### src/rtl/cool_heat_pwm_controller.sv
// cool_heat_pwm_controller
//
// Hysteresis thermostat with a fan PWM, driven by an external free-running
// 8-bit period counter. A "boundary" is any posedge clk where cnt_value is
// 8'hFF. The temperature is sampled only at a boundary. State, enables, fan
// level and PWM duty change only there, so a PWM period is never cut short
// by a duty change.
//
// Ports:
//   clk          clock, rising edge
//   arst         asynchronous active-high reset
//   cnt_value    free-running period counter (0..255, wraps)
//   temperature  unsigned degrees C
//   heater_on    registered, high while state is HEATING
//   cooler_on    registered, high while state is COOLING
//   fan_level    registered fan speed 0..3
//   pwm_out      registered fan PWM, high for duty clocks out of every 256
//   state        00 IDLE, 01 HEATING, 10 COOLING
//   alarm        sticky overheat flag
//
// Build option: define COOL_HEAT_ALARM_EN to build the overheat alarm.
// Without it, alarm is tied low and ALARM_TEMP does not exist.
//
// state | meaning
// ------+---------------------------------------------------------
// IDLE  | temperature inside the comfort band, no heat, no cooling
// HEAT  | heater on, fan at level 1
// COOL  | cooler on, fan level 1..3 from how far above COOL_ON
module cool_heat_pwm_controller #(
  parameter logic [7:0] HEAT_ON    = 8'd15,
  parameter logic [7:0] HEAT_OFF   = 8'd20,
  parameter logic [7:0] COOL_OFF   = 8'd25,
`ifdef COOL_HEAT_ALARM_EN
  parameter logic [7:0] COOL_ON    = 8'd35,
  parameter logic [7:0] ALARM_TEMP = 8'd60
`else
  parameter logic [7:0] COOL_ON    = 8'd35
`endif
) (
  input  logic       clk,
  input  logic       arst,
  input  logic [7:0] cnt_value,
  input  logic [7:0] temperature,
  output logic       heater_on,
  output logic       cooler_on,
  output logic [1:0] fan_level,
  output logic       pwm_out,
  output logic [1:0] state,
  output logic       alarm
);

  localparam logic [1:0] ST_IDLE = 2'b00;
  localparam logic [1:0] ST_HEAT = 2'b01;
  localparam logic [1:0] ST_COOL = 2'b10;

  logic       boundary;
  logic [1:0] next_state;
  logic [1:0] next_level;
  logic [7:0] duty_reg;
  logic [8:0] temp9;
  logic [8:0] lvl2_th;
  logic [8:0] lvl3_th;

  assign boundary = (cnt_value == 8'hFF);

  // Widened so COOL_ON near 255 cannot wrap the level thresholds.
  assign temp9   = {1'b0, temperature};
  assign lvl2_th = {1'b0, COOL_ON} + 9'd5;
  assign lvl3_th = {1'b0, COOL_ON} + 9'd15;

`ifdef COOL_HEAT_ALARM_EN
  logic next_alarm;
`endif

  always_comb begin
    next_state = state;
    case (state)
      ST_IDLE: begin
        if (temperature < HEAT_ON)      next_state = ST_HEAT;
        else if (temperature > COOL_ON) next_state = ST_COOL;
      end
      ST_HEAT: if (temperature >= HEAT_OFF) next_state = ST_IDLE;
      ST_COOL: if (temperature <= COOL_OFF) next_state = ST_IDLE;
      default: next_state = ST_IDLE;
    endcase

    next_level = 2'd0;
    case (next_state)
      ST_HEAT: next_level = 2'd1;
      ST_COOL: begin
        if (temp9 >= lvl3_th)      next_level = 2'd3;
        else if (temp9 >= lvl2_th) next_level = 2'd2;
        else                       next_level = 2'd1;
      end
      default: next_level = 2'd0;
    endcase

`ifdef COOL_HEAT_ALARM_EN
    // Overheat overrides the FSM from any state. Once raised, the alarm
    // holds the fan at full speed until COOLING falls back to IDLE; while
    // alarm is set the state is always COOLING, so the normal FSM decides
    // the exit.
    next_alarm = alarm;
    if (temperature >= ALARM_TEMP) begin
      next_state = ST_COOL;
      next_level = 2'd3;
      next_alarm = 1'b1;
    end else if (alarm) begin
      if (next_state == ST_COOL) next_level = 2'd3;
      else                       next_alarm = 1'b0;
    end
`endif
  end

  always_ff @(posedge clk or posedge arst) begin
    if (arst) begin
      state     <= ST_IDLE;
      heater_on <= 1'b0;
      cooler_on <= 1'b0;
      fan_level <= 2'd0;
      duty_reg  <= 8'd0;
      pwm_out   <= 1'b0;
    end else begin
      // Compares against the pre-update duty; at a boundary cnt_value is 255
      // so the period always ends low and the new duty starts at count 0.
      pwm_out <= (cnt_value < duty_reg);
      if (boundary) begin
        state     <= next_state;
        heater_on <= (next_state == ST_HEAT);
        cooler_on <= (next_state == ST_COOL);
        fan_level <= next_level;
        duty_reg  <= {next_level, 6'b0};
      end
    end
  end

`ifdef COOL_HEAT_ALARM_EN
  always_ff @(posedge clk or posedge arst) begin
    if (arst)          alarm <= 1'b0;
    else if (boundary) alarm <= next_alarm;
  end
`else
  assign alarm = 1'b0;
`endif

endmodule

### config.mk
export PLATFORM = ihp-sg13g2
export DESIGN_NAME = cool_heat_pwm_controller
export DESIGN_NICKNAME = d
export VERILOG_FILES = /design/src/rtl/cool_heat_pwm_controller.sv
export SDC_FILE = /design/constraint.sdc
export NUM_CORES = 1
export LEC_CHECK = 0
export BUFFER_PORTS_ARGS = -buffer_cell sg13g2_buf_4
export CAP_MARGIN = 25
export CORE_AREA = 18 18 81 84
export CTS_CLUSTER_DIAMETER = 200
export CTS_CLUSTER_SIZE = 5
export DETAILED_ROUTE_END_ITERATION = 10
export DIE_AREA = 0 0 99 102
export PLACE_DENSITY = 0.45
export SLEW_MARGIN = 5
export SYNTH_ARGS = -nofsm -noshare
export SYNTH_HDL_FRONTEND = slang
export SYNTH_SLANG_ARGS = --single-unit
### constraint.sdc
create_clock -name clk -period 0.8 [get_ports clk]
set_input_delay 0 -clock clk [delete_from_list [all_inputs] [get_ports clk]]
set_output_delay 0 -clock clk [all_outputs]
set_load 0.05 [all_outputs]
# Yosys cells after proc, flatten, opt, wreduce, memory -nomap -nowiden
# Index checks and enable logic that the tools add are counted.
[op_classes] mux=8 magnitude_cmp=7 n_eq_ne=5 n_reduce_logical=1
[ops] cell="8-bit by 6-bit greater-or-equal comparator with 1-bit output (second input constant)" count=2
[ops] cell="2-bit 2-to-1 mux" count=6
[ops] cell="8-bit equality test (second input constant)" count=1
[ops] cell="8-bit by 5-bit greater-or-equal comparator with 1-bit output (second input constant)" count=1
[ops] cell="8-bit by 6-bit > comparator with 1-bit output (second input constant)" count=1
[ops] cell="8-bit by 5-bit less-or-equal comparator with 1-bit output (second input constant)" count=1
[ops] cell="8-bit by 4-bit less-than comparator with 1-bit output (second input constant)" count=1
[ops] cell="8-bit less-than comparator" count=1
[ops] cell="2-bit one-hot mux with 3 select lines" count=1
[ops] cell="2-bit by 1-bit equality test with 1-bit output (second input constant)" count=2
[ops] cell="2-bit equality test (second input constant)" count=2
[ops] cell="2-bit one-hot mux with 2 select lines" count=1
[ops] cell="2-bit zero test" count=1
[totals] inputBits=18 regBits=7

# Longest topological paths before layout
# Gate-level depths: netlist (run 1).
[depth] word_depth=6 mapped_depth=5 depth_no_buf=4

# Worst setup path after synthesis (run 1)
# Ideal clock, no wire load.
[synth_path] path_kind="register to register" startpoint="reg, netlist name cooler_on" endpoint="reg duty_reg[6]" stages_incl_launch_ff=5 slack_ns=-0.113 required_ns=0.673 synth_period_minus_slack_ns=0.913 t_arrival_ns=0.786 cell_sequence="dfrbpq_1 -> nor4_1 -> and4_1 -> a22oi_1 -> o21ai_1"
[synth_rtl] element="end signal, assigned" line_no="132" source="duty_reg <= {next_level, 6'b0};"
[synth_rtl] element="end, declared" line_no="59" source="logic [7:0] duty_reg;"

==> results of run 1 <==
[synthesized netlist by cell type]
library cell  instances
dfrbpq_1              5
inv_1                 7
and2_2                1
nor4_1                1
and4_2                1
and4_1                2
nor2_1                5
buf_8                 1
nand2_1               4
a21o_1                1
a22oi_1               4
tielo                 1
nor2b_1               1
nand3_1               1
buf_1                 3
nand4_1               1
mux2_1                1
a21oi_1               5
o21ai_1               5
[power groups by stage]
stage | clock network [mW] | logic, mW | registers [mW]
finish | 0.139 | 0.192 | 0.366
global route | 0.158 | 0.207 | 0.368
CTS | 0.142 | 0.189 | 0.368
detailed placement | 0 | 0.188 | 0.372
global placement | 0 | 0.190 | 0.372
floorplan | 0 | 0.0674 | 0.396
[layer usage]
metal   vias up  part of all wire, %  global-route usage [%]
Metal1      228                    -                       -
Metal2      171                   54                    6.06
Metal3        0                   46                    3.79
Metal4        0                    0                       0
Metal5        -                    0                       0
[metrics by stage]
step	TNS (ns)	instance area [sq um]	instances	util, %	setup slack [ns]
floorplan	0	675	50	-	0.0425
global placement	0	985	71	24.6	0.0511
detailed placement	0	985	71	24.6	0.0658
CTS	0	1020	75	25.4	0.0539
global route	-0.00905	1030	77	25.7	-0.00905
finish	0	1030	77	25.7	0.0661
[worst paths after layout]
kind                                    from          end  slack, ns  cells past startpoint
min in group asynchronous               arst      pwm_out       0.15                      2
worst min-delay path            cnt_value[7]      pwm_out      0.007                      2
worst max-delay path               cooler_on  duty_reg[6]       0.07                      4
max in group asynchronous               arst     state[0]       0.63                      2
worst max register to register     cooler_on  duty_reg[6]       0.07                      4
worst min register to register   duty_reg[7]      pwm_out       0.33                      2
[layout make-up]
type	count	area, sq um	share of cell area, %
Clock inverter	1	5.44	0.527
Clock buffer	3	27.2	2.64
Timing Repair Buffer	27	370	35.9
Multi-Input combinational cell	33	337	32.7
Sequential cell	5	247	23.9
Tie cell	1	7.26	0.703
Inverter	7	38.1	3.69
[cells by family (layout without fill, tap and decap cells)]
group                  after synthesis  after routing  synth area share, %
other                                1              1                 1.10
and+or+nand+nor                     17             17                 24.4
AOI/OAI and AO/OA                   15             15                 22.2
buffers and inverters               11             38                 12.6
DFF                                  5              5                 37.0
muxes                                1              1                 2.74
==> impl_metrics.yaml, run 1 <==
cts:
  clk_latency_ns: 0.14
  path_clk_slew_ns: 0.04
  h-tree-depth: 1
  root_buffer: "buf_2"
  cts_resized: 0
  cts_tree: "done"
  post_cts.repair.setup_buffers: 0
  numCtsBuffers: 3
  cts_buffer_depth: 2
  hold_buffers: 0
  clock_sinks: 5
critical_path:
  critPathKind: "reg2reg"
  end_kind: "register"
  cp.arrival_ns: 0.75
  crit_path_cell_trace: "nor4_2, and4_1, a22oi_1, o21ai_1"
  cp_top_family: "simple AND/OR/NAND/NOR gates"
  start_kind: "register"
  max_stage_delay_ns: 0.20
  crit_path_max_fanout: 4
  required_ns: 0.82
  cpMaxStageDelayCell: "dfrbpq_2"
  cp.buffers_inverters: 0
synthesis:
  synth_area_sq_um: 662
  synth_nets: 68
  yosysTopAreaCellShare_pct: 37.0
  seq_area_frac_synth_pct: 37.0
  synth_top_area_cell: "dfrbpq_1"
  netlist-cell-type-count: 19
  avgSynthCellArea_sq_um: 13.2
  ys_ff_latch: 5
  ys.warnings.count: 1
  synth_cells: 50
  synthTopCellsByArea: "dfrbpq_1 37%, a21oi_1 6.9%, o21ai_1 6.9%"
timing:
  drv_slew: 0
  rsz0062_at_grt: "true"
  slew_headroom_pct: 94.6
  min_period_over_period_pct: 91.7
  period_minus_slack_ns: 0.734
  fanout_violations: 0
  finalSetupViolCount: 0
  max_freq_mhz: 1360
  finalHoldViolations: 0
  tightest_slew_ns: 0.136
  holdWs_ns: 0.00706
  finalClockSkew_ns: 0.000951
floorplan:
  die_area_sq_um: 10100
  num_rows: 17
  core_sq_um: 4010
  taps: 0
  dieWidth_microns: 99
  io_pins: 26
  start_util_pct: 16.5
  die_h_microns: 102
route:
  drt_iter0_drc: 15
  metal4_length_microns: 0
  antenna_left: 0
  vias: 399
  wl_per_cell_microns: 22.2
  wl_microns: 1710
  wl_metal2_microns: 931
  via_per_inst: 5.18
  wl_metal3_microns: 781
  drcViolationCount: 0
  dr.pass1.iters: 3
hold_path:
  hp-class: "in2reg"
grt:
  grt_first_pass_wirelength_microns: 2550
  grt_use_total_pct: 2.41
  first_global_vias: 395
  grt_overflow: 0
  antenna_found_initial: 0
  grt_max_degree: 7
power_and_ir_drop:
  clkPwrFrac_pct: 20.0
  power_frac_comb_pct: 27.5
  p_total_uw: 698
  p_int_uw: 521
  vdd_drop_max_v: 0.00143
  p_sw_share_pct: 25.3
  p_seq_share_pct: 52.5
  switching_power_uw: 176
  power-per-cell-area_nw_per_um2: 676
  p_leak_nw: 192
finish:
  fillers: 282
  largest_register_ffs: 2
  antenna_cells: 0
  area_growth_pct: 55.9
  layout_common_cells: "24 x buf_4, 8 x inv_1, 5 x o21ai_1, 5 x nor2_1, 5 x a21oi_1"
  layout_commonest_cell: "buf_4"
  drive_gt1_share_pct: 40.3
  fin_nets: 96
place:
  port_buffers: 24
  dpl.hpwl_microns: 1490
  routabilityCongestion: 0.489
job:
  maxCapViolCount: 0
status:
  status: "finished clean"
Power figures use the tool's default switching activity.
==> run 2: changes to the inputs <==
--- a/config.mk
+++ b/config.mk
@@ -12,7 +12,7 @@
 export CTS_CLUSTER_SIZE = 5
 export DETAILED_ROUTE_END_ITERATION = 10
 export DIE_AREA = 0 0 99 102
-export PLACE_DENSITY = 0.45
+export PLACE_DENSITY = 0.43
 export SLEW_MARGIN = 5
 export SYNTH_ARGS = -nofsm -noshare
 export SYNTH_HDL_FRONTEND = slang
==> constraint.sdc (replaced) <==
create_clock -name clk -period 0.87 [get_ports clk]
set_input_delay 0 -clock clk [delete_from_list [all_inputs] [get_ports clk]]
set_output_delay 0 -clock clk [all_outputs]
set_load 0.05 [all_outputs]
==> impl_metrics.yaml, run 2 (same netlist as run 1, synthesis figures left out) <==
timing:
  min_period_over_period_pct: 88.5
  fin_setup_tns_ns: 0
  finalHoldViolations: 0
  max_freq_mhz: 1300
  fanout_violations: 0
  period_minus_slack_ns: 0.770
  rsz0062_at_grt: "false"
  tightest_slew_ns: 0.138
  holdWs_ns: 0.0762
  finalClockSkew_ns: 0.00205
  finalSetupViolCount: 0
  drv_slew: 0
  slew_headroom_pct: 94.5
route:
  wl_per_cell_microns: 24.8
  via_per_inst: 5.46
  dr.pass1.iters: 4
  vias: 415
  wl_microns: 1890
  drt_iter0_drc: 20
  antenna_left: 0
  drcViolationCount: 0
cts:
  root_buffer: "buf_2"
  h-tree-depth: 1
  numCtsBuffers: 3
  clk_latency_ns: 0.14
  cts_buffer_depth: 2
  path_clk_slew_ns: 0.04
  post_cts.repair.setup_buffers: 0
  cts_tree: "done"
  clock_sinks: 5
critical_path:
  critPathKind: "reg2reg"
  crit_top_cell: "a21oi_1"
  cpMaxStageDelayCell: "dfrbpq_2"
  cp.arrival_ns: 0.78
  start_kind: "register"
  crit_path_cell_trace: "buf_1, a21oi_1, nor2_1, a21oi_1, o21ai_1"
  end_kind: "register"
  path_depth: 5
  cp.buffers_inverters: 1
  required_ns: 0.88
  crit_path_max_fanout: 4
  cp_top_family: "compound AO/OA/AOI/OAI gates"
  r2r_cells: 5
  max_stage_delay_ns: 0.19
finish:
  drive_gt1_share_pct: 40.8
  layout_commonest_cell: "buf_4"
  layout_common_cells: "24 x buf_4, 8 x inv_1, 5 x o21ai_1, 5 x nor2_1, 5 x a21oi_1"
  largest_register_ffs: 2
  area_growth_pct: 56.2
  fin_nets: 95
  antenna_cells: 0
floorplan:
  die_area_sq_um: 10100
  num_rows: 17
  dieWidth_microns: 99
  core_sq_um: 4010
  taps: 0
  io_pins: 26
  start_util_pct: 16.5
  die_h_microns: 102
power_and_ir_drop:
  switching_power_uw: 167
  p_seq_share_pct: 52.2
  p_sw_share_pct: 25.8
  power-per-cell-area_nw_per_um2: 625
  power_frac_comb_pct: 27.7
  p_leak_nw: 191
  p_total_uw: 646
  vdd_drop_max_v: 0.00420
  clkPwrFrac_pct: 20.0
  p_int_uw: 479
hold_path:
  hold_depth: 4
  hp-class: "in2reg"
job:
  maxCapViolCount: 0
status:
  status: "finished clean"
grt:
  grt_max_degree: 7
  grt_overflow: 0
  grt_use_total_pct: 2.84
  grt_first_pass_wirelength_microns: 3000
  antenna_found_initial: 0
  first_global_vias: 472
place:
  dpl.hpwl_microns: 1590
  port_buffers: 24
  routabilityCongestion: 0.489
-- run 2: worst paths after layout --
| kind | from | to | slack, ns |
|---|---|---|---|
| max reg2reg | cooler_on | duty_reg[6] | 0.1 |
| max | cooler_on | duty_reg[6] | 0.1 |
| min | cnt_value[7] | pwm_out | 0.08 |
| min reg2reg | duty_reg[7] | pwm_out | 0.33 |
| max in group asynchronous | arst | duty_reg[7] | 0.69 |
| min in group asynchronous | arst | cooler_on | 0.16 |
-- run 2: area by class of cell --
cell class / count / area (sq um)
multi-input combinational: 33 / 337
sequential: 5 / 247
timing repair buffer: 26 / 372
clock inverter: 1 / 5.44
inverter: 7 / 38.1
fill: 290 / 2980
clock buffer: 3 / 27.2
tie: 1 / 7.26
-- run 2: power by group through the flow --
stage | combinational [mW] | clock (mW) | sequential [mW]
6_report | 0.179 | 0.130 | 0.337
3_5_place_dp | 0.177 | 0 | 0.341
5_1_grt | 0.193 | 0.154 | 0.339
2_1_floorplan | 0.0615 | 0 | 0.363
4_1_cts | 0.178 | 0.135 | 0.337
3_3_place_gp | 0.177 | 0 | 0.341
-- run 2: metal layers --
layer   global-route usage, %  vias to the layer above  wire [microns]
Metal3                   5.76                        2            1060
Metal5                      0                        -               0
Metal4                      0                        0              10
Metal2                   5.50                      188             815
Metal1                      -                      225               -
-- run 2: what timing repair did --
| action | 4_1_cts | 5_1_grt |
|---|---|---|
| hold buffers | 0 | 1 |
| hold endpoints to repair | 0 | 1 |
| gates resized for setup | 0 | 1 |
| setup endpoints to repair | 0 | 1 |
-- run 2: per-stage QoR --
step           utilization, %  area, sq um  worst slack, ns  std cells
2_1_floorplan               -          664           0.0243         50
3_3_place_gp             24.3          974           0.0889         71
3_5_place_dp             24.3          974           0.0549         71
4_1_cts                  25.1         1010           0.0465         75
5_1_grt                  25.8         1030           0.0185         76
6_report                 25.8         1030            0.100         76
-- run 2: worst reg2reg max path: stages (launching register included) --
cell and delay (ns):
dfrbpq_2 0.19, buf_1 0.11, a21oi_1 0.05, nor2_1 0.06
a21oi_1 0.10, o21ai_1 0.12
==> run 3: changes to the inputs <==
--- a/config.mk
+++ b/config.mk
@@ -13,6 +13,7 @@
 export DETAILED_ROUTE_END_ITERATION = 10
 export DIE_AREA = 0 0 99 102
 export PLACE_DENSITY = 0.43
+export RECOVER_POWER = 100
 export SLEW_MARGIN = 5
 export SYNTH_ARGS = -nofsm -noshare
 export SYNTH_HDL_FRONTEND = slang
==> impl_metrics.yaml, run 3 (same netlist as run 1, synthesis figures left out) <==
status:
  status: "finished clean"
timing:
  finalHoldViolations: 0
  fin_setup_tns_ns: 0
  max_freq_mhz: 1310
  fanout_violations: 0
  finalSetupViolCount: 0
  worst_slack_ns: 0.107
  min_period_over_period_pct: 87.7
  rsz0062_at_grt: "false"
  finalClockSkew_ns: 0.00226
  tightest_slew_ns: 0.228
  period_minus_slack_ns: 0.763
  slew_headroom_pct: 90.9
  drv_slew: 0
floorplan:
  num_rows: 17
  core_sq_um: 4010
  die_h_microns: 102
  die_area_sq_um: 10100
  dieWidth_microns: 99
  io_pins: 26
  taps: 0
  start_util_pct: 16.5
grt:
  grt_first_pass_wirelength_microns: 3000
  grt_max_degree: 7
  antenna_found_initial: 0
  grt_use_total_pct: 2.84
  grt_overflow: 0
  first_global_vias: 472
power_and_ir_drop:
  vdd_drop_max_v: 0.00189
  power_frac_comb_pct: 25.8
  clkPwrFrac_pct: 20.7
  switching_power_uw: 165
  p_seq_share_pct: 53.5
  power-per-cell-area_nw_per_um2: 637
  p_int_uw: 460
  p_sw_share_pct: 26.4
  p_total_uw: 625
  p_leak_nw: 192
critical_path:
  r2r_cells: 5
  start_kind: "register"
  required_ns: 0.88
  reg2reg_setup_slack_ns: 0.11
  reg2reg_from: "cooler_on"
  end_kind: "register"
  startpoint: "cooler_on"
  crit_path_max_fanout: 4
  r2r-end: "duty_reg[6]"
  endpoint: "duty_reg[6]"
  critPathKind: "reg2reg"
  cp.arrival_ns: 0.78
place:
  port_buffers: 24
  dpl.hpwl_microns: 1590
  place_area_sq_um: 974
  routabilityCongestion: 0.489
  pre_cts_ws_ns: 0.0549
finish:
  layout_commonest_cell: "buf_4"
  area_growth_pct: 48.2
  regArea_sq_um: 245
  antenna_cells: 0
  multi_input_area_sq_um: 337
  fin_area_sq_um: 982
  fillers: 297
  largest_register_ffs: 2
  layout_common_cells: "16 x buf_4, 8 x inv_1, 8 x buf_1"
  drive_gt1_share_pct: 28.9
  fin_nets: 95
cts:
  h-tree-depth: 1
  clock_sinks: 5
  cts_tree: "done"
  root_buffer: "buf_2"
  cts_buffer_depth: 2
  clk_latency_ns: 0.14
  numCtsBuffers: 3
  post_cts.repair.setup_buffers: 0
  path_clk_slew_ns: 0.04
hold_path:
  hold_depth: 4
  hp-class: "in2reg"
route:
  drcViolationCount: 0
  via_per_inst: 5.47
  vias: 416
  wl_metal2_microns: 792
  wl_metal3_microns: 1080
  dr.pass1.iters: 4
  maxUsedRoutingLayer: "Metal4"
  antenna_left: 0
  wl_microns: 1880
  drt_iter0_drc: 19
  wl_per_cell_microns: 24.8
  metal4_length_microns: 7
job:
  maxCapViolCount: 0
run 3: cell types whose count changed in the layout (fill, tap and decap cells not counted), sizes merged:
cell and change:
buf -1, dlygate4sd2 +1
run 3: routing by layer:
metal / global-route usage (%) / up-vias
Metal3: 5.76 / 2
Metal2: 5.50 / 190
Metal4: 0 / 0
Metal1: - / 224
Metal5: 0 / -
run 3: area by class of cell:
class,count,area share [%]
sequential,5,25.0
timing repair buffer,26,32.7
clock buffer,3,2.77
inverter,7,3.88
multi-input combinational,33,34.4
clock inverter,1,0.555
tie,1,0.739
run 3: how the worst min path moves through the flow:
stage | startpoint | endpoint | slack, ns
after global routing | cnt_value[7] | pwm_out | 0.08
after floorplan | cnt_value[7] | pwm_out | 0.07
after global placement | cnt_value[7] | pwm_out | 0.16
after CTS | cnt_value[7] | pwm_out | 0.004
after detailed placement | cnt_value[7] | pwm_out | 0.16
final | cnt_value[7] | pwm_out | 0.08
run 3: repair_timing:
action	CTS	global route
hold endpoints to repair	0	1
resized for setup	0	1
endpoints found under the setup margin	0	1
hold buffers	0	1
run 3: power groups by stage:
stage                     Clock [mW]  Sequential [mW]  Combinational, mW
after global routing           0.154            0.336              0.176
after floorplan                    0            0.363             0.0615
after detailed placement           0            0.341              0.177
final                          0.130            0.335              0.161
after CTS                      0.135            0.337              0.178
after global placement             0            0.341              0.177
run 3: worst max-delay path, cell delays in order (launching register included):
cell and delay (ns):
dfrbpq_1 0.19, buf_1 0.11, a21oi_1 0.05, nor2_1 0.06, a21oi_1 0.10, o21ai_1 0.12
run 3: per-stage QoR:
step	util, %	instances	hold slack, ns
final	24.5	76	0.0767
after detailed placement	24.3	71	0.158
after global placement	24.3	71	0.159
after CTS	25.1	75	0.00383
after global routing	24.5	76	0.0785
after floorplan	-	50	0.0724
